[src/rtl/rng_pkg.sv]
// Shared types and constants for the round-robin random-number arbiter.
package rng_pkg;

  // Arbiter FSM states.
  typedef enum logic [1:0] {
    IDLE = 2'd0,
    MIX  = 2'd1,
    DONE = 2'd2
  } rng_state_t;

  // LFSR geometry and XNOR feedback taps.
  localparam int LFSR_W = 16;
  localparam int TAP_A  = 15;
  localparam int TAP_B  = 13;
  localparam int TAP_C  = 12;
  localparam int TAP_D  = 10;

  // Result range is 0..RESULT_MOD-1, carried on RESULT_W bits.
  localparam int RESULT_MOD = 100;
  localparam int RESULT_W   = 7;

  // Full-width unsigned modulo, truncated to the result bus width.
  function automatic logic [RESULT_W-1:0] result_of(input logic [LFSR_W-1:0] value);
    return RESULT_W'(value % LFSR_W'(RESULT_MOD));
  endfunction

endpackage

[src/rtl/lfsr16_core.sv]
// 16-bit XNOR LFSR with parallel load; exposes both current and successor state.
module lfsr16_core
  import rng_pkg::*;
(
  input  logic              clk,
  input  logic              reset_n,
  input  logic              step,
  input  logic              load,
  input  logic [LFSR_W-1:0] load_val,
  output logic [LFSR_W-1:0] state,
  output logic [LFSR_W-1:0] next_state
);

  logic [LFSR_W-1:0] state_r;
  logic              feedback_s;

  // XNOR feedback; the all-zero state is a legal member of the sequence.
  always_comb begin
    feedback_s = ~(state_r[TAP_A] ^ state_r[TAP_B] ^ state_r[TAP_C] ^ state_r[TAP_D]);
    next_state = {state_r[LFSR_W-2:0], feedback_s};
  end

  // Shift register: load wins over step, otherwise hold.
  always_ff @(posedge clk or negedge reset_n) begin
    if (!reset_n) begin
      state_r <= {LFSR_W{1'b0}};
    end else if (load) begin
      state_r <= load_val;
    end else if (step) begin
      state_r <= next_state;
    end else begin
      state_r <= state_r;
    end
  end

  assign state = state_r;

endmodule

[src/rtl/rng_arbiter.sv]
// Round-robin arbiter sharing one LFSR among N_REQ requesters via req/ack.
module rng_arbiter
  import rng_pkg::*;
#(
  parameter int N_REQ     = 4,
  parameter int MIX_STEPS = 8
) (
  input  logic                clk,
  input  logic                reset_n,
  input  logic [N_REQ-1:0]    req,
  input  logic                free_run,
  input  logic                seed_load,
  input  logic [LFSR_W-1:0]   seed,
  output logic [N_REQ-1:0]    ack,
  output logic [RESULT_W-1:0] number,
  output logic                busy
);

  localparam int PTR_W = $clog2(N_REQ);
  localparam int CNT_W = $clog2(MIX_STEPS + 1);

  rng_state_t          state_r, state_nxt_s;
  logic [PTR_W-1:0]    rr_ptr_r, rr_ptr_nxt_s;
  logic [PTR_W-1:0]    gnt_idx_r, gnt_idx_nxt_s;
  logic [CNT_W-1:0]    cnt_r, cnt_nxt_s;
  logic [RESULT_W-1:0] number_r, number_nxt_s;
  logic [N_REQ-1:0]    ack_r, ack_nxt_s;
  logic                busy_r, busy_nxt_s;

  logic                lfsr_step_s;
  logic                lfsr_load_s;
  logic [LFSR_W-1:0]   lfsr_state_s;
  logic [LFSR_W-1:0]   lfsr_next_s;
  logic [LFSR_W-1:0]   lfsr_after_s;

  logic [PTR_W-1:0]    pick_idx_s;
  logic                pick_found_s;

  lfsr16_core u_lfsr (
    .clk        (clk),
    .reset_n    (reset_n),
    .step       (lfsr_step_s),
    .load       (lfsr_load_s),
    .load_val   (seed),
    .state      (lfsr_state_s),
    .next_state (lfsr_next_s)
  );

  // Round-robin pick: first asserted request at or after rr_ptr, wrapping.
  always_comb begin
    logic [PTR_W:0] pos;
    pick_idx_s   = {PTR_W{1'b0}};
    pick_found_s = 1'b0;
    pos          = {(PTR_W+1){1'b0}};
    for (int i = 0; i < N_REQ; i++) begin
      pos = {1'b0, rr_ptr_r} + (PTR_W+1)'(i);
      if (pos >= (PTR_W+1)'(N_REQ)) begin
        pos = pos - (PTR_W+1)'(N_REQ);
      end else begin
        pos = pos;
      end
      if (!pick_found_s && req[pos[PTR_W-1:0]]) begin
        pick_found_s = 1'b1;
        pick_idx_s   = pos[PTR_W-1:0];
      end else begin
        pick_found_s = pick_found_s;
      end
    end
  end

  // Value the LFSR will hold after this edge; the result is taken from it.
  always_comb begin
    if (lfsr_step_s) begin
      lfsr_after_s = lfsr_next_s;
    end else begin
      lfsr_after_s = lfsr_state_s;
    end
  end

  // FSM next-state and next values for every registered output.
  always_comb begin
    state_nxt_s   = state_r;
    rr_ptr_nxt_s  = rr_ptr_r;
    gnt_idx_nxt_s = gnt_idx_r;
    cnt_nxt_s     = cnt_r;
    number_nxt_s  = number_r;
    ack_nxt_s     = {N_REQ{1'b0}};
    busy_nxt_s    = 1'b0;
    lfsr_step_s   = 1'b0;
    lfsr_load_s   = 1'b0;
    case (state_r)
      IDLE: begin
        if (pick_found_s) begin
          gnt_idx_nxt_s = pick_idx_s;
          cnt_nxt_s     = {CNT_W{1'b0}};
          state_nxt_s   = MIX;
          busy_nxt_s    = 1'b1;
        end else if (seed_load) begin
          lfsr_load_s = 1'b1;
        end else if (free_run) begin
          lfsr_step_s = 1'b1;
        end else begin
          lfsr_step_s = 1'b0;
        end
      end
      MIX: begin
        lfsr_step_s = 1'b1;
        busy_nxt_s  = 1'b1;
        cnt_nxt_s   = cnt_r + CNT_W'(1);
        if (cnt_r == CNT_W'(MIX_STEPS - 1)) begin
          number_nxt_s = result_of(lfsr_after_s);
          ack_nxt_s    = N_REQ'(1) << gnt_idx_r;
          state_nxt_s  = DONE;
        end else begin
          state_nxt_s  = MIX;
        end
      end
      DONE: begin
        // Move the pointer past the requester just served.
        if (gnt_idx_r == PTR_W'(N_REQ - 1)) begin
          rr_ptr_nxt_s = {PTR_W{1'b0}};
        end else begin
          rr_ptr_nxt_s = gnt_idx_r + PTR_W'(1);
        end
        state_nxt_s = IDLE;
      end
      default: begin
        state_nxt_s = IDLE;
      end
    endcase
  end

  // State and output registers; reset aborts any grant in flight without an ack.
  always_ff @(posedge clk or negedge reset_n) begin
    if (!reset_n) begin
      state_r   <= IDLE;
      rr_ptr_r  <= {PTR_W{1'b0}};
      gnt_idx_r <= {PTR_W{1'b0}};
      cnt_r     <= {CNT_W{1'b0}};
      number_r  <= {RESULT_W{1'b0}};
      ack_r     <= {N_REQ{1'b0}};
      busy_r    <= 1'b0;
    end else begin
      state_r   <= state_nxt_s;
      rr_ptr_r  <= rr_ptr_nxt_s;
      gnt_idx_r <= gnt_idx_nxt_s;
      cnt_r     <= cnt_nxt_s;
      number_r  <= number_nxt_s;
      ack_r     <= ack_nxt_s;
      busy_r    <= busy_nxt_s;
    end
  end

  assign ack    = ack_r;
  assign number = number_r;
  assign busy   = busy_r;

endmodule

[config.mk]
export PLATFORM = asap7
export DESIGN_NAME = rng_arbiter
export DESIGN_NICKNAME = d
export VERILOG_FILES = /design/src/rtl/rng_pkg.sv /design/src/rtl/lfsr16_core.sv /design/src/rtl/rng_arbiter.sv
export SDC_FILE = /design/constraint.sdc
export NUM_CORES = 1
export LEC_CHECK = 0
export ABC_AREA = 1
export BUFFER_PORTS_ARGS = -buffer_cell BUFx4_ASAP7_75t_R
export CAP_MARGIN = 10
export CORE_MARGIN = 1.5
export CORE_UTILIZATION = 55
export CORNER = BC
export DETAILED_ROUTE_END_ITERATION = 12
export GPL_TIMING_DRIVEN = 1
export PLACE_DENSITY = 0.82
export REMOVE_ABC_BUFFERS = 1
export SYNTH_ARGS = -nofsm -noshare
export SYNTH_HDL_FRONTEND = slang
export SYNTH_SLANG_ARGS = --single-unit
[constraint.sdc]
# times in ps, capacitances in fF
create_clock -name clk -period 810 [get_ports clk]
set_input_delay 40.5 -clock clk [delete_from_list [all_inputs] [get_ports clk]]
set_output_delay 40.5 -clock clk [all_outputs]
set_load 0.5 [all_outputs]
==> results by group, run 1 <==
Routing
  • DR iter-0 viols: 41
  • DRT antenna net count: 0
  • M3 Wirelength: roughly 630 um
  • DR WL/cell: 1.54 um
  • DRC viols: 0
  • M2 Wirelength: ~380 um
  • DR vias: 4532
  • Final WL: around 1100 um
  • DR vias/cell: between 6 and 7
  • DRT Pass-1 Iters: 2
  • M4 wire length: about 70 um

Job
  • Max cap viols: 0

Layout
  • Nets: between 600 and 700
  • Commonest non-fill, non-tap cell in the layout: BUFx3
  • # fillers: 513
  • # diodes: 0
  • Area Growth Syn to Fin: 26.3%
  • Fraction of layout cells with a size suffix above 1: between 30% and 40%
  • Most frequent cells in the layout: BUFx3 (77), INVx1 (73), NOR2x1 (55)

Timing
  • RSZ-0062 raised after global routing: yes
  • F_max: 1230 MHz
  • Period utilisation layout: 101%
  • Clock Skew: 4.88 ps
  • Min Hold Slack: roughly 6.4 ps
  • Period minus WS final: roughly 800 ps
  • Max_slew headroom: 66.2%
  • Final Max Slew Viols: 0
  • Slew @ Worst Pin: roughly 110 ps
  • Final setup vio count: 4
  • Final worst slack: -5.38 ps
  • Hold Vio Cnt, Final: 0

Hold path
  • Hold WC Path Type: input pin to asynchronous set/reset pin

Global routing
  • Largest net degree at the start of global routing: 39
  • Total global routing overflow: 0
  • First-pass GRT wire length: approximately 1900 um
  • All-Layer GR Usage: 7.77%
  • Vias in the first global route: 4337

Yosys
  • Syn. warnings: 1
  • Main combinational cell family by area after synthesis: simple AND/OR/NAND/NOR gates
  • Adder-cell share of the synthesized area: 0%
  • Synthesized area per cell: about 0.12 sq um
  • Post-synth ARST share: 100%
  • Post-synth cell types: 33
  • Seq/Total Area, Yosys: around a quarter
  • Compound-cell area share of the yosys netlist: between 20% and 30%
  • Post-Syn Instances: a little under 500
  • Yosys reg bits: 38
  • Post-synthesis xor/xnor area fraction: 10.4%
  • Synthesized area: ~59 sq um
  • Simple-Gate Fraction of Synth Area: about a third
  • Ys flop type: DFFASRHQNx1

Clocking
  • CTS H-Tree Depth: 2
  • Hold_buf cts: 0
  • CTS buffer count: 5
  • CTS tree: built
  • Worst skew pair latency: between 40 and 50 ps
  • CTS root buf: BUFx2
  • Number of clock sinks: 38
  • Clock Pin Slew Worst Setup and Hold Paths: between 20 and 30 ps
  • Clock tree buffer depth: 2

Worst setup path
  • R2R setup slack: -5 ps
  • CP max FO: 5
  • Max incr delay on CP: between 40 and 50 ps
  • Worst setup EP type: flip-flop
  • Required @ worst endpoint: 835 ps
  • Max stage delay cell, worst path: DFFASRHQNx1
  • R2r worst-path depth: 47
  • R2R Path Start: rr_ptr_r[0]
  • Worst R2R End: number[2]
  • Critical path data arrival time: 841 ps
  • CP Launch Type: flip-flop
  • Most frequent CP cell: OAI21x1
  • CP Class: flip-flop to flip-flop

Die
  • Die footprint: approximately 180 sq um
  • Num rows: 37
  • Die Width: 13.3 um
  • Die Y: ~13 um
  • # IOs: 36
  • Initial Util: a little under three fifths
  • Core ar.: roughly 100 sq um

Status
  • Status: complete, but fails checks
  • Failing checks: negative setup slack

Placed design
  • Buffers on Ports: 35
  • GP Congestion: a little over 0.5
  • DP Wirelength: 881 um
## layout make-up
cell class | count | area, sq um | area share [%]
clock buffer | 7 | 0.510 | 0.687
clock inverter | 1 | 0.0729 | 0.0981
inverter | 83 | 3.81 | 5.12
multi-input combinational | 362 | 40.7 | 54.7
sequential | 38 | 14.4 | 19.4
tap | 74 | 2.16 | 2.90
tie | 38 | 1.66 | 2.24
timing repair buffer | 117 | 11.0 | 14.8
## cells by family after synthesis
kind of cell | after synthesis
compound gates | 135
xor+xnor | 38
buf+inv | 93
flops | 38
other cells | 1
simple gates | 189
## through the flow
step,area (sq um),cells,setup TNS (ps),setup WS (ps),util [%]
2_1_floorplan,59.6,521,-459,-102,-
3_3_place_gp,69.2,671,-14.2,-7.30,67.1
3_5_place_dp,69.2,671,-79.7,-22.5,67.1
4_1_cts,73.5,712,-10.4,-4.35,71.3
5_1_grt,74.3,720,-174,-38.7,72.1
6_report,74.3,720,-16.0,-5.38,72.1
## synth_stat cells, drive strengths merged (3+ instances only)
| cell | instances | area (sq um) |
|---|---|---|
| OA21 | 4 | 0.408 |
| BUF | 10 | 0.889 |
| OAI21 | 44 | 5.13 |
| NAND3 | 13 | 2.35 |
| NOR2 | 65 | 5.92 |
| AND2 | 22 | 1.92 |
| AO21 | 40 | 3.50 |
| AOI211 | 3 | 0.525 |
| XNOR2 | 6 | 0.962 |
| INV | 83 | 3.73 |
| NOR3 | 8 | 1.28 |
| NAND2 | 54 | 5.02 |
| DFFASRHQN | 38 | 14.4 |
| AOI21 | 38 | 4.43 |
| XOR2 | 32 | 5.13 |
| AND3 | 22 | 1.92 |
## flip-flops by register name, indices dropped and copies added (netlist names)
| signal | flops |
|---|---|
| ack | 4 |
| cnt_r | 4 |
| gnt_idx_r | 2 |
| busy | 1 |
| number | 7 |
| rr_ptr_r | 2 |
| state_r | 2 |
| u_lfsr.state | 16 |
## per-layer routing
| metal | GRT usage, % | share of wire [%] | vias to the layer above |
|---|---|---|---|
| M3 | 18.5 | 57 | 182 |
| M2 | 15.7 | 34 | 2485 |
| M6 | 0 | 0 | 0 |
| M5 | 1.53 | 2.2 | 0 |
| M4 | 1.31 | 6.3 | 23 |
| M7 | 0 | 0 | - |
| M1 | - | - | 1842 |
## how the worst max path moves through the flow
| stage | from | end | slack [ps] | cells past startpoint |
|---|---|---|---|---|
| global route | rr_ptr_r[0] | number[2] | -39 | 47 |
| CTS | rr_ptr_r[0] | number[3] | -4 | 46 |
| finish | rr_ptr_r[0] | number[2] | -5 | 47 |
| detailed placement | rr_ptr_r[0] | number[2] | -23 | 45 |
| floorplan | rr_ptr_r[0] | number[4] | -102 | 41 |
| global placement | rr_ptr_r[0] | number[4] | -7 | 47 |
## repair_timing
item                       4_1_cts  5_1_grt
cloned                           2        0
setup endpoints to repair        5        5
gates resized for setup         18        4
setup buffers                   31        8
pin swaps                       32       20
## worst max-delay path: cells and delay by family, from the launching register on
kind            cells  cell delay (ps)
flops               1               49
xor+xnor            7              206
simple gates       18              215
compound gates     15              215
buf+inv             7              103
Power of run 1 is not shown: default switching activity piles up to over one toggle a cycle in this logic, so the estimate is an artifact.
==> run 2: changes to the inputs <==
- PLACE_DENSITY: 0.82 -> 0.79
==> results by group, run 2 (synthesis gave the netlist of run 1 again) <==
Status
  • Status: complete, but fails checks
  • Failing checks: negative setup slack

Global routing
  • Total global routing overflow: 0
  • Vias in the first global route: 4356
  • All-Layer GR Usage: under 10%
  • Largest net degree at the start of global routing: 39
  • First-pass GRT wire length: roughly 1900 um

Routing
  • M4 wire length: 65 um
  • DRT Pass-1 Iters: 3
  • M2 Wirelength: 399 um
  • DRC viols: 0
  • DRT antenna net count: 0
  • DR vias: between 4000 and 5000
  • M3 Wirelength: between 600 and 700 um
  • DR WL/cell: approximately 1.5 um
  • DR iter-0 viols: 29
  • DR vias/cell: between 6 and 7
  • Final WL: ~1100 um

Timing
  • Clock Skew: 4.06 ps
  • Final Max Slew Viols: 0
  • Slew @ Worst Pin: ~96 ps
  • Hold Vio Cnt, Final: 0
  • Period utilisation layout: 101%
  • F_max: about 1200 MHz
  • Post-route setup TNS: -32.0 ps
  • Period minus WS final: between 800 and 900 ps
  • Max_slew headroom: 70.1%
  • Final worst slack: -11.5 ps
  • RSZ-0062 raised after global routing: yes
  • Final setup vio count: 3

Job
  • Max cap viols: 0

Hold path
  • Hold WC Path Type: input pin to asynchronous set/reset pin

Die
  • Core ar.: 103 sq um
  • Num rows: 37
  • Initial Util: ~57%
  • Die footprint: approximately 180 sq um
  • # IOs: 36
  • Die Y: around 13 um
  • Die Width: 13.3 um

Clocking
  • Worst skew pair latency: ~40 ps
  • Number of clock sinks: 38
  • Clock Pin Slew Worst Setup and Hold Paths: 29 ps
  • Hold_buf cts: 0
  • CTS tree: built
  • CTS H-Tree Depth: 2
  • CTS buffer count: 5
  • CTS root buf: BUFx2
  • Clock tree buffer depth: 2

Layout
  • Area Growth Syn to Fin: 26.0%
  • Commonest non-fill, non-tap cell in the layout: BUFx3
  • Fraction of layout cells with a size suffix above 1: between 30% and 40%
  • Nets: 669
  • # diodes: 0
  • Final Non-Filler Cells: between 700 and 800
  • Max reg flops: 16
  • Most frequent cells in the layout: BUFx3 (74), INVx1 (73), NOR2x1 (59)

Worst setup path
  • Critical path data arrival time: 849 ps
  • Max stage delay cell, worst path: DFFASRHQNx1
  • Delay-heaviest family, CP: XOR/XNOR gates
  • Worst setup EP type: flip-flop
  • CP max FO: 6
  • Most frequent CP cell: OAI21x1
  • CP Class: flip-flop to flip-flop
  • Max incr delay on CP: around 47 ps
  • CP Launch Type: flip-flop
  • CP Buf/Inv Count: 6
  • Required @ worst endpoint: 837 ps

Placed design
  • GP Congestion: 0.531
  • Buffers on Ports: 35
  • Inst Count DP: around 680
  • DP Wirelength: 897 um
-- run 2: cell types whose count changed in the layout (fill, tap and decap cells not counted), moves of 2 or more --
cell / previous run / this run
BUFx2: 7 / 5
BUFx3: 77 / 74
NAND2x1: 45 / 47
NAND2x2: 9 / 7
NOR2x1: 55 / 59
NOR2x2: 10 / 6
-- run 2: path summary, 6_finish.rpt --
path	start	to	slack, ps	cells after the start
max reg2reg	rr_ptr_r[0]	number[4]	-12	45
min in group clk	seed[9]	u_lfsr.state[9]	16	2
max in group asynchronous	reset_n	u_lfsr.state[12]	779	1
max	rr_ptr_r[0]	number[4]	-12	45
min reg2reg	number[5]	number[5]	40	1
min	reset_n	ack[3]	4	1
-- run 2: routing by layer --
metal / global-route usage, % / part of all wire, %
M2: 16.0 / 36
M4: 1.62 / 5.9
M3: 18.2 / 56
M6: 0 / 0
M5: 1.25 / 1.6
M7: 0 / 0
-- run 2: cell type report --
cell class	count	area, sq um
flip-flops and latches	38	14.4
tie cells	38	1.66
repair buffers	116	11.0
clock buffers	5	0.365
fillers	532	28.9
inverters	83	3.81
multi-input cells	363	40.4
clock inverters	3	0.248
well taps	74	2.16
-- run 2: through the flow --
step	cell area (sq um)	util (%)	hold slack, ps	worst slack [ps]
6_report	74.1	71.9	3.60	-11.5
5_1_grt	74.1	71.9	4.20	-40.1
4_1_cts	72.7	70.6	7.56	-7.28
3_5_place_dp	69.6	67.5	39.6	-16.6
3_3_place_gp	69.6	67.5	39.2	-1.44
2_1_floorplan	59.6	-	23.6	-102
-- run 2: repair_timing --
| action | 4_1_cts | 5_1_grt |
|---|---|---|
| pin swaps | 43 | 56 |
| resized for setup | 11 | 5 |
| endpoints found under the setup margin | 5 | 5 |
| setup buffers | 20 | 14 |
| gates cloned | 1 | 0 |
Power of run 2 is left out for the same reason.
==> run 3: changes to the inputs <==
--- a/config.mk
+++ b/config.mk
@@ -10,11 +10,13 @@
 export CAP_MARGIN = 10
 export CORE_MARGIN = 1.5
-export CORE_UTILIZATION = 55
+export CORE_UTILIZATION = 56
 export CORNER = BC
 export DETAILED_ROUTE_END_ITERATION = 12
 export GPL_TIMING_DRIVEN = 1
-export PLACE_DENSITY = 0.79
+export PLACE_DENSITY = 0.8
 export REMOVE_ABC_BUFFERS = 1
 export SYNTH_ARGS = -nofsm -noshare
 export SYNTH_HDL_FRONTEND = slang
+export SYNTH_HIERARCHICAL = 1
+export SYNTH_MINIMUM_KEEP_SIZE = 0
 export SYNTH_SLANG_ARGS = --single-unit
==> constraint.sdc (replaced) <==
# times in ps, capacitances in fF
create_clock -name clk -period 810 [get_ports clk]
set_input_delay 162 -clock clk [delete_from_list [all_inputs] [get_ports clk]]
set_output_delay 162 -clock clk [all_outputs]
set_load 0.5 [all_outputs]
==> results by group, run 3 <==
Status
  • Status: complete, but fails checks
  • Failing checks: negative setup slack

Routing
  • DRC viols: 0
  • DRT antenna net count: 0
  • DR vias/cell: 6.01
  • DRT Pass-1 Iters: 2
  • Final WL: 1210 um
  • DR iter-0 viols: 49
  • DR WL/cell: between 1 and 1.5 um
  • DR vias: roughly 4900

Clocking
  • CTS root buf: BUFx2
  • Clock Pin Slew Worst Setup and Hold Paths: approximately 26 ps
  • CTS tree: built
  • Clock tree buffer depth: 2
  • CTS buffer count: 5
  • Number of clock sinks: 38
  • CTS H-Tree Depth: 2
  • Worst skew pair latency: 39 ps

Timing
  • Final setup vio count: 5
  • Clock Skew: about 3.7 ps
  • RSZ-0062 raised after global routing: yes
  • Max_slew headroom: 62.7%
  • Slew @ Worst Pin: 119 ps
  • Period utilisation layout: 108%
  • Hold Vio Cnt, Final: 0
  • F_max: between 1000 and 1500 MHz
  • Final worst slack: -68.2 ps
  • Final Max Slew Viols: 0
  • Min Hold Slack: about 38 ps
  • Post-route setup TNS: -328 ps
  • Period minus WS final: between 800 and 900 ps

Layout
  • Commonest non-fill, non-tap cell in the layout: BUFx3
  • Final Non-Filler Cells: 818
  • Most frequent cells in the layout: BUFx3 (134), INVx1 (98), OAI21x1 (67)
  • Area Growth Syn to Fin: 31.9%
  • Multi-input logic area: 41.9 sq um
  • Reg area: between 10 and 15 sq um
  • Fraction of layout cells with a size suffix above 1: slightly below 40%
  • # diodes: 0
  • # fillers: a little under 500
  • Final instance area: around 83 sq um
  • Nets: between 700 and 800
  • Max reg flops: 16

Placed design
  • Buffers on Ports: 35
  • DP Wirelength: around 960 um
  • GP Congestion: approximately 0.54
  • Cell Area, Placed: between 70 and 80 sq um
  • Inst Count DP: 776

Worst setup path
  • Worst R2R End: number[5]
  • CP Class: input pin to flip-flop
  • Critical path data arrival time: 903 ps
  • Most frequent CP cell: OAI21x1
  • Max incr delay on CP: ~37 ps
  • Required @ worst endpoint: between 800 and 900 ps
  • CP max FO: 7
  • CP Launch Type: input pin
  • Max stage delay cell, worst path: XOR2x2
  • R2r worst-path depth: 45
  • Worst setup EP type: flip-flop
  • R2R setup slack: -14 ps
  • R2R Path Start: rr_ptr_r[0]

Yosys
  • Synthesized area: 63.1 sq um
  • Synthesized area per cell: between 0.1 and 0.15 sq um
  • Post-Syn Instances: ~550
  • Syn. warnings: 33

Hold path
  • Min-delay src: u_lfsr/state[11]
  • Worst hold stages: 1
  • Hold Path Sink: u_lfsr/state[12]
  • Hold WC Path Type: flip-flop to flip-flop

Global routing
  • Largest net degree at the start of global routing: 39
  • First-pass GRT wire length: 2100 um
  • Total global routing overflow: 0
  • Vias in the first global route: about 5000
  • All-Layer GR Usage: under 10%

Die
  • Die footprint: ~190 sq um
  • Num rows: 38
  • # IOs: 36
  • Die Width: between 10 and 15 um
  • Core ar.: between 100 and 150 sq um
  • Initial Util: 58.1%
  • Die Y: about 14 um

Job
  • Max cap viols: 0
-- run 3: stage by stage --
| stage | setup WS (ps) | utilization, % |
|---|---|---|
| 5_1_grt | -94.0 | 76.7 |
| 2_1_floorplan | -148 | - |
| 4_1_cts | -54.4 | 75.6 |
| 6_report | -68.2 | 76.7 |
| 3_5_place_dp | -107 | 71.7 |
| 3_3_place_gp | -91.0 | 71.7 |
-- run 3: timing repair --
| action | 4_1_cts | 5_1_grt |
|---|---|---|
| setup buffers | 26 | 9 |
| hold buffers | 0 | 0 |
| pin swaps | 48 | 38 |
| endpoints found under the setup margin | 5 | 5 |
| gates resized for setup | 25 | 6 |
-- run 3: worst max-delay path by stage --
stage           start   endpoint  slack, ps
2_1_floorplan  req[3]  number[2]       -148
3_3_place_gp   req[1]  number[3]        -91
3_5_place_dp   req[1]  number[4]       -107
4_1_cts        req[1]  number[3]        -54
5_1_grt        req[0]  number[5]        -94
6_report       req[2]  number[5]        -68
-- run 3: layer usage --
layer / track usage (%) / share of wire (%) / routed length [um]
M6: 0 / 0 / 0
M4: 1.69 / 7.3 / 88
M3: 19.6 / 56 / 676
M2: 17.0 / 35 / 419
M5: 1.40 / 2.1 / 26
M7: 0 / 0 / 0
-- run 3: layout make-up --
type / count / area share [%]
Clock buffer: 7 / 0.928
Clock inverter: 1 / 0.105
Inverter: 113 / 6.43
Multi-Input combinational cell: 368 / 50.3
Sequential cell: 38 / 17.3
Tap cell: 76 / 2.66
Tie cell: 38 / 2.00
Timing Repair Buffer: 177 / 20.3
-- run 3: critical path, delay by kind of cell --
| family | cells | cell delay [ps] |
|---|---|---|
| AO/OA/AOI/OAI | 18 | 266 |
| XOR/XNOR | 7 | 217 |
| buffers and inverters | 8 | 104 |
| AND/OR/NAND/NOR | 11 | 139 |
Power of run 3 is left out for the same reason.
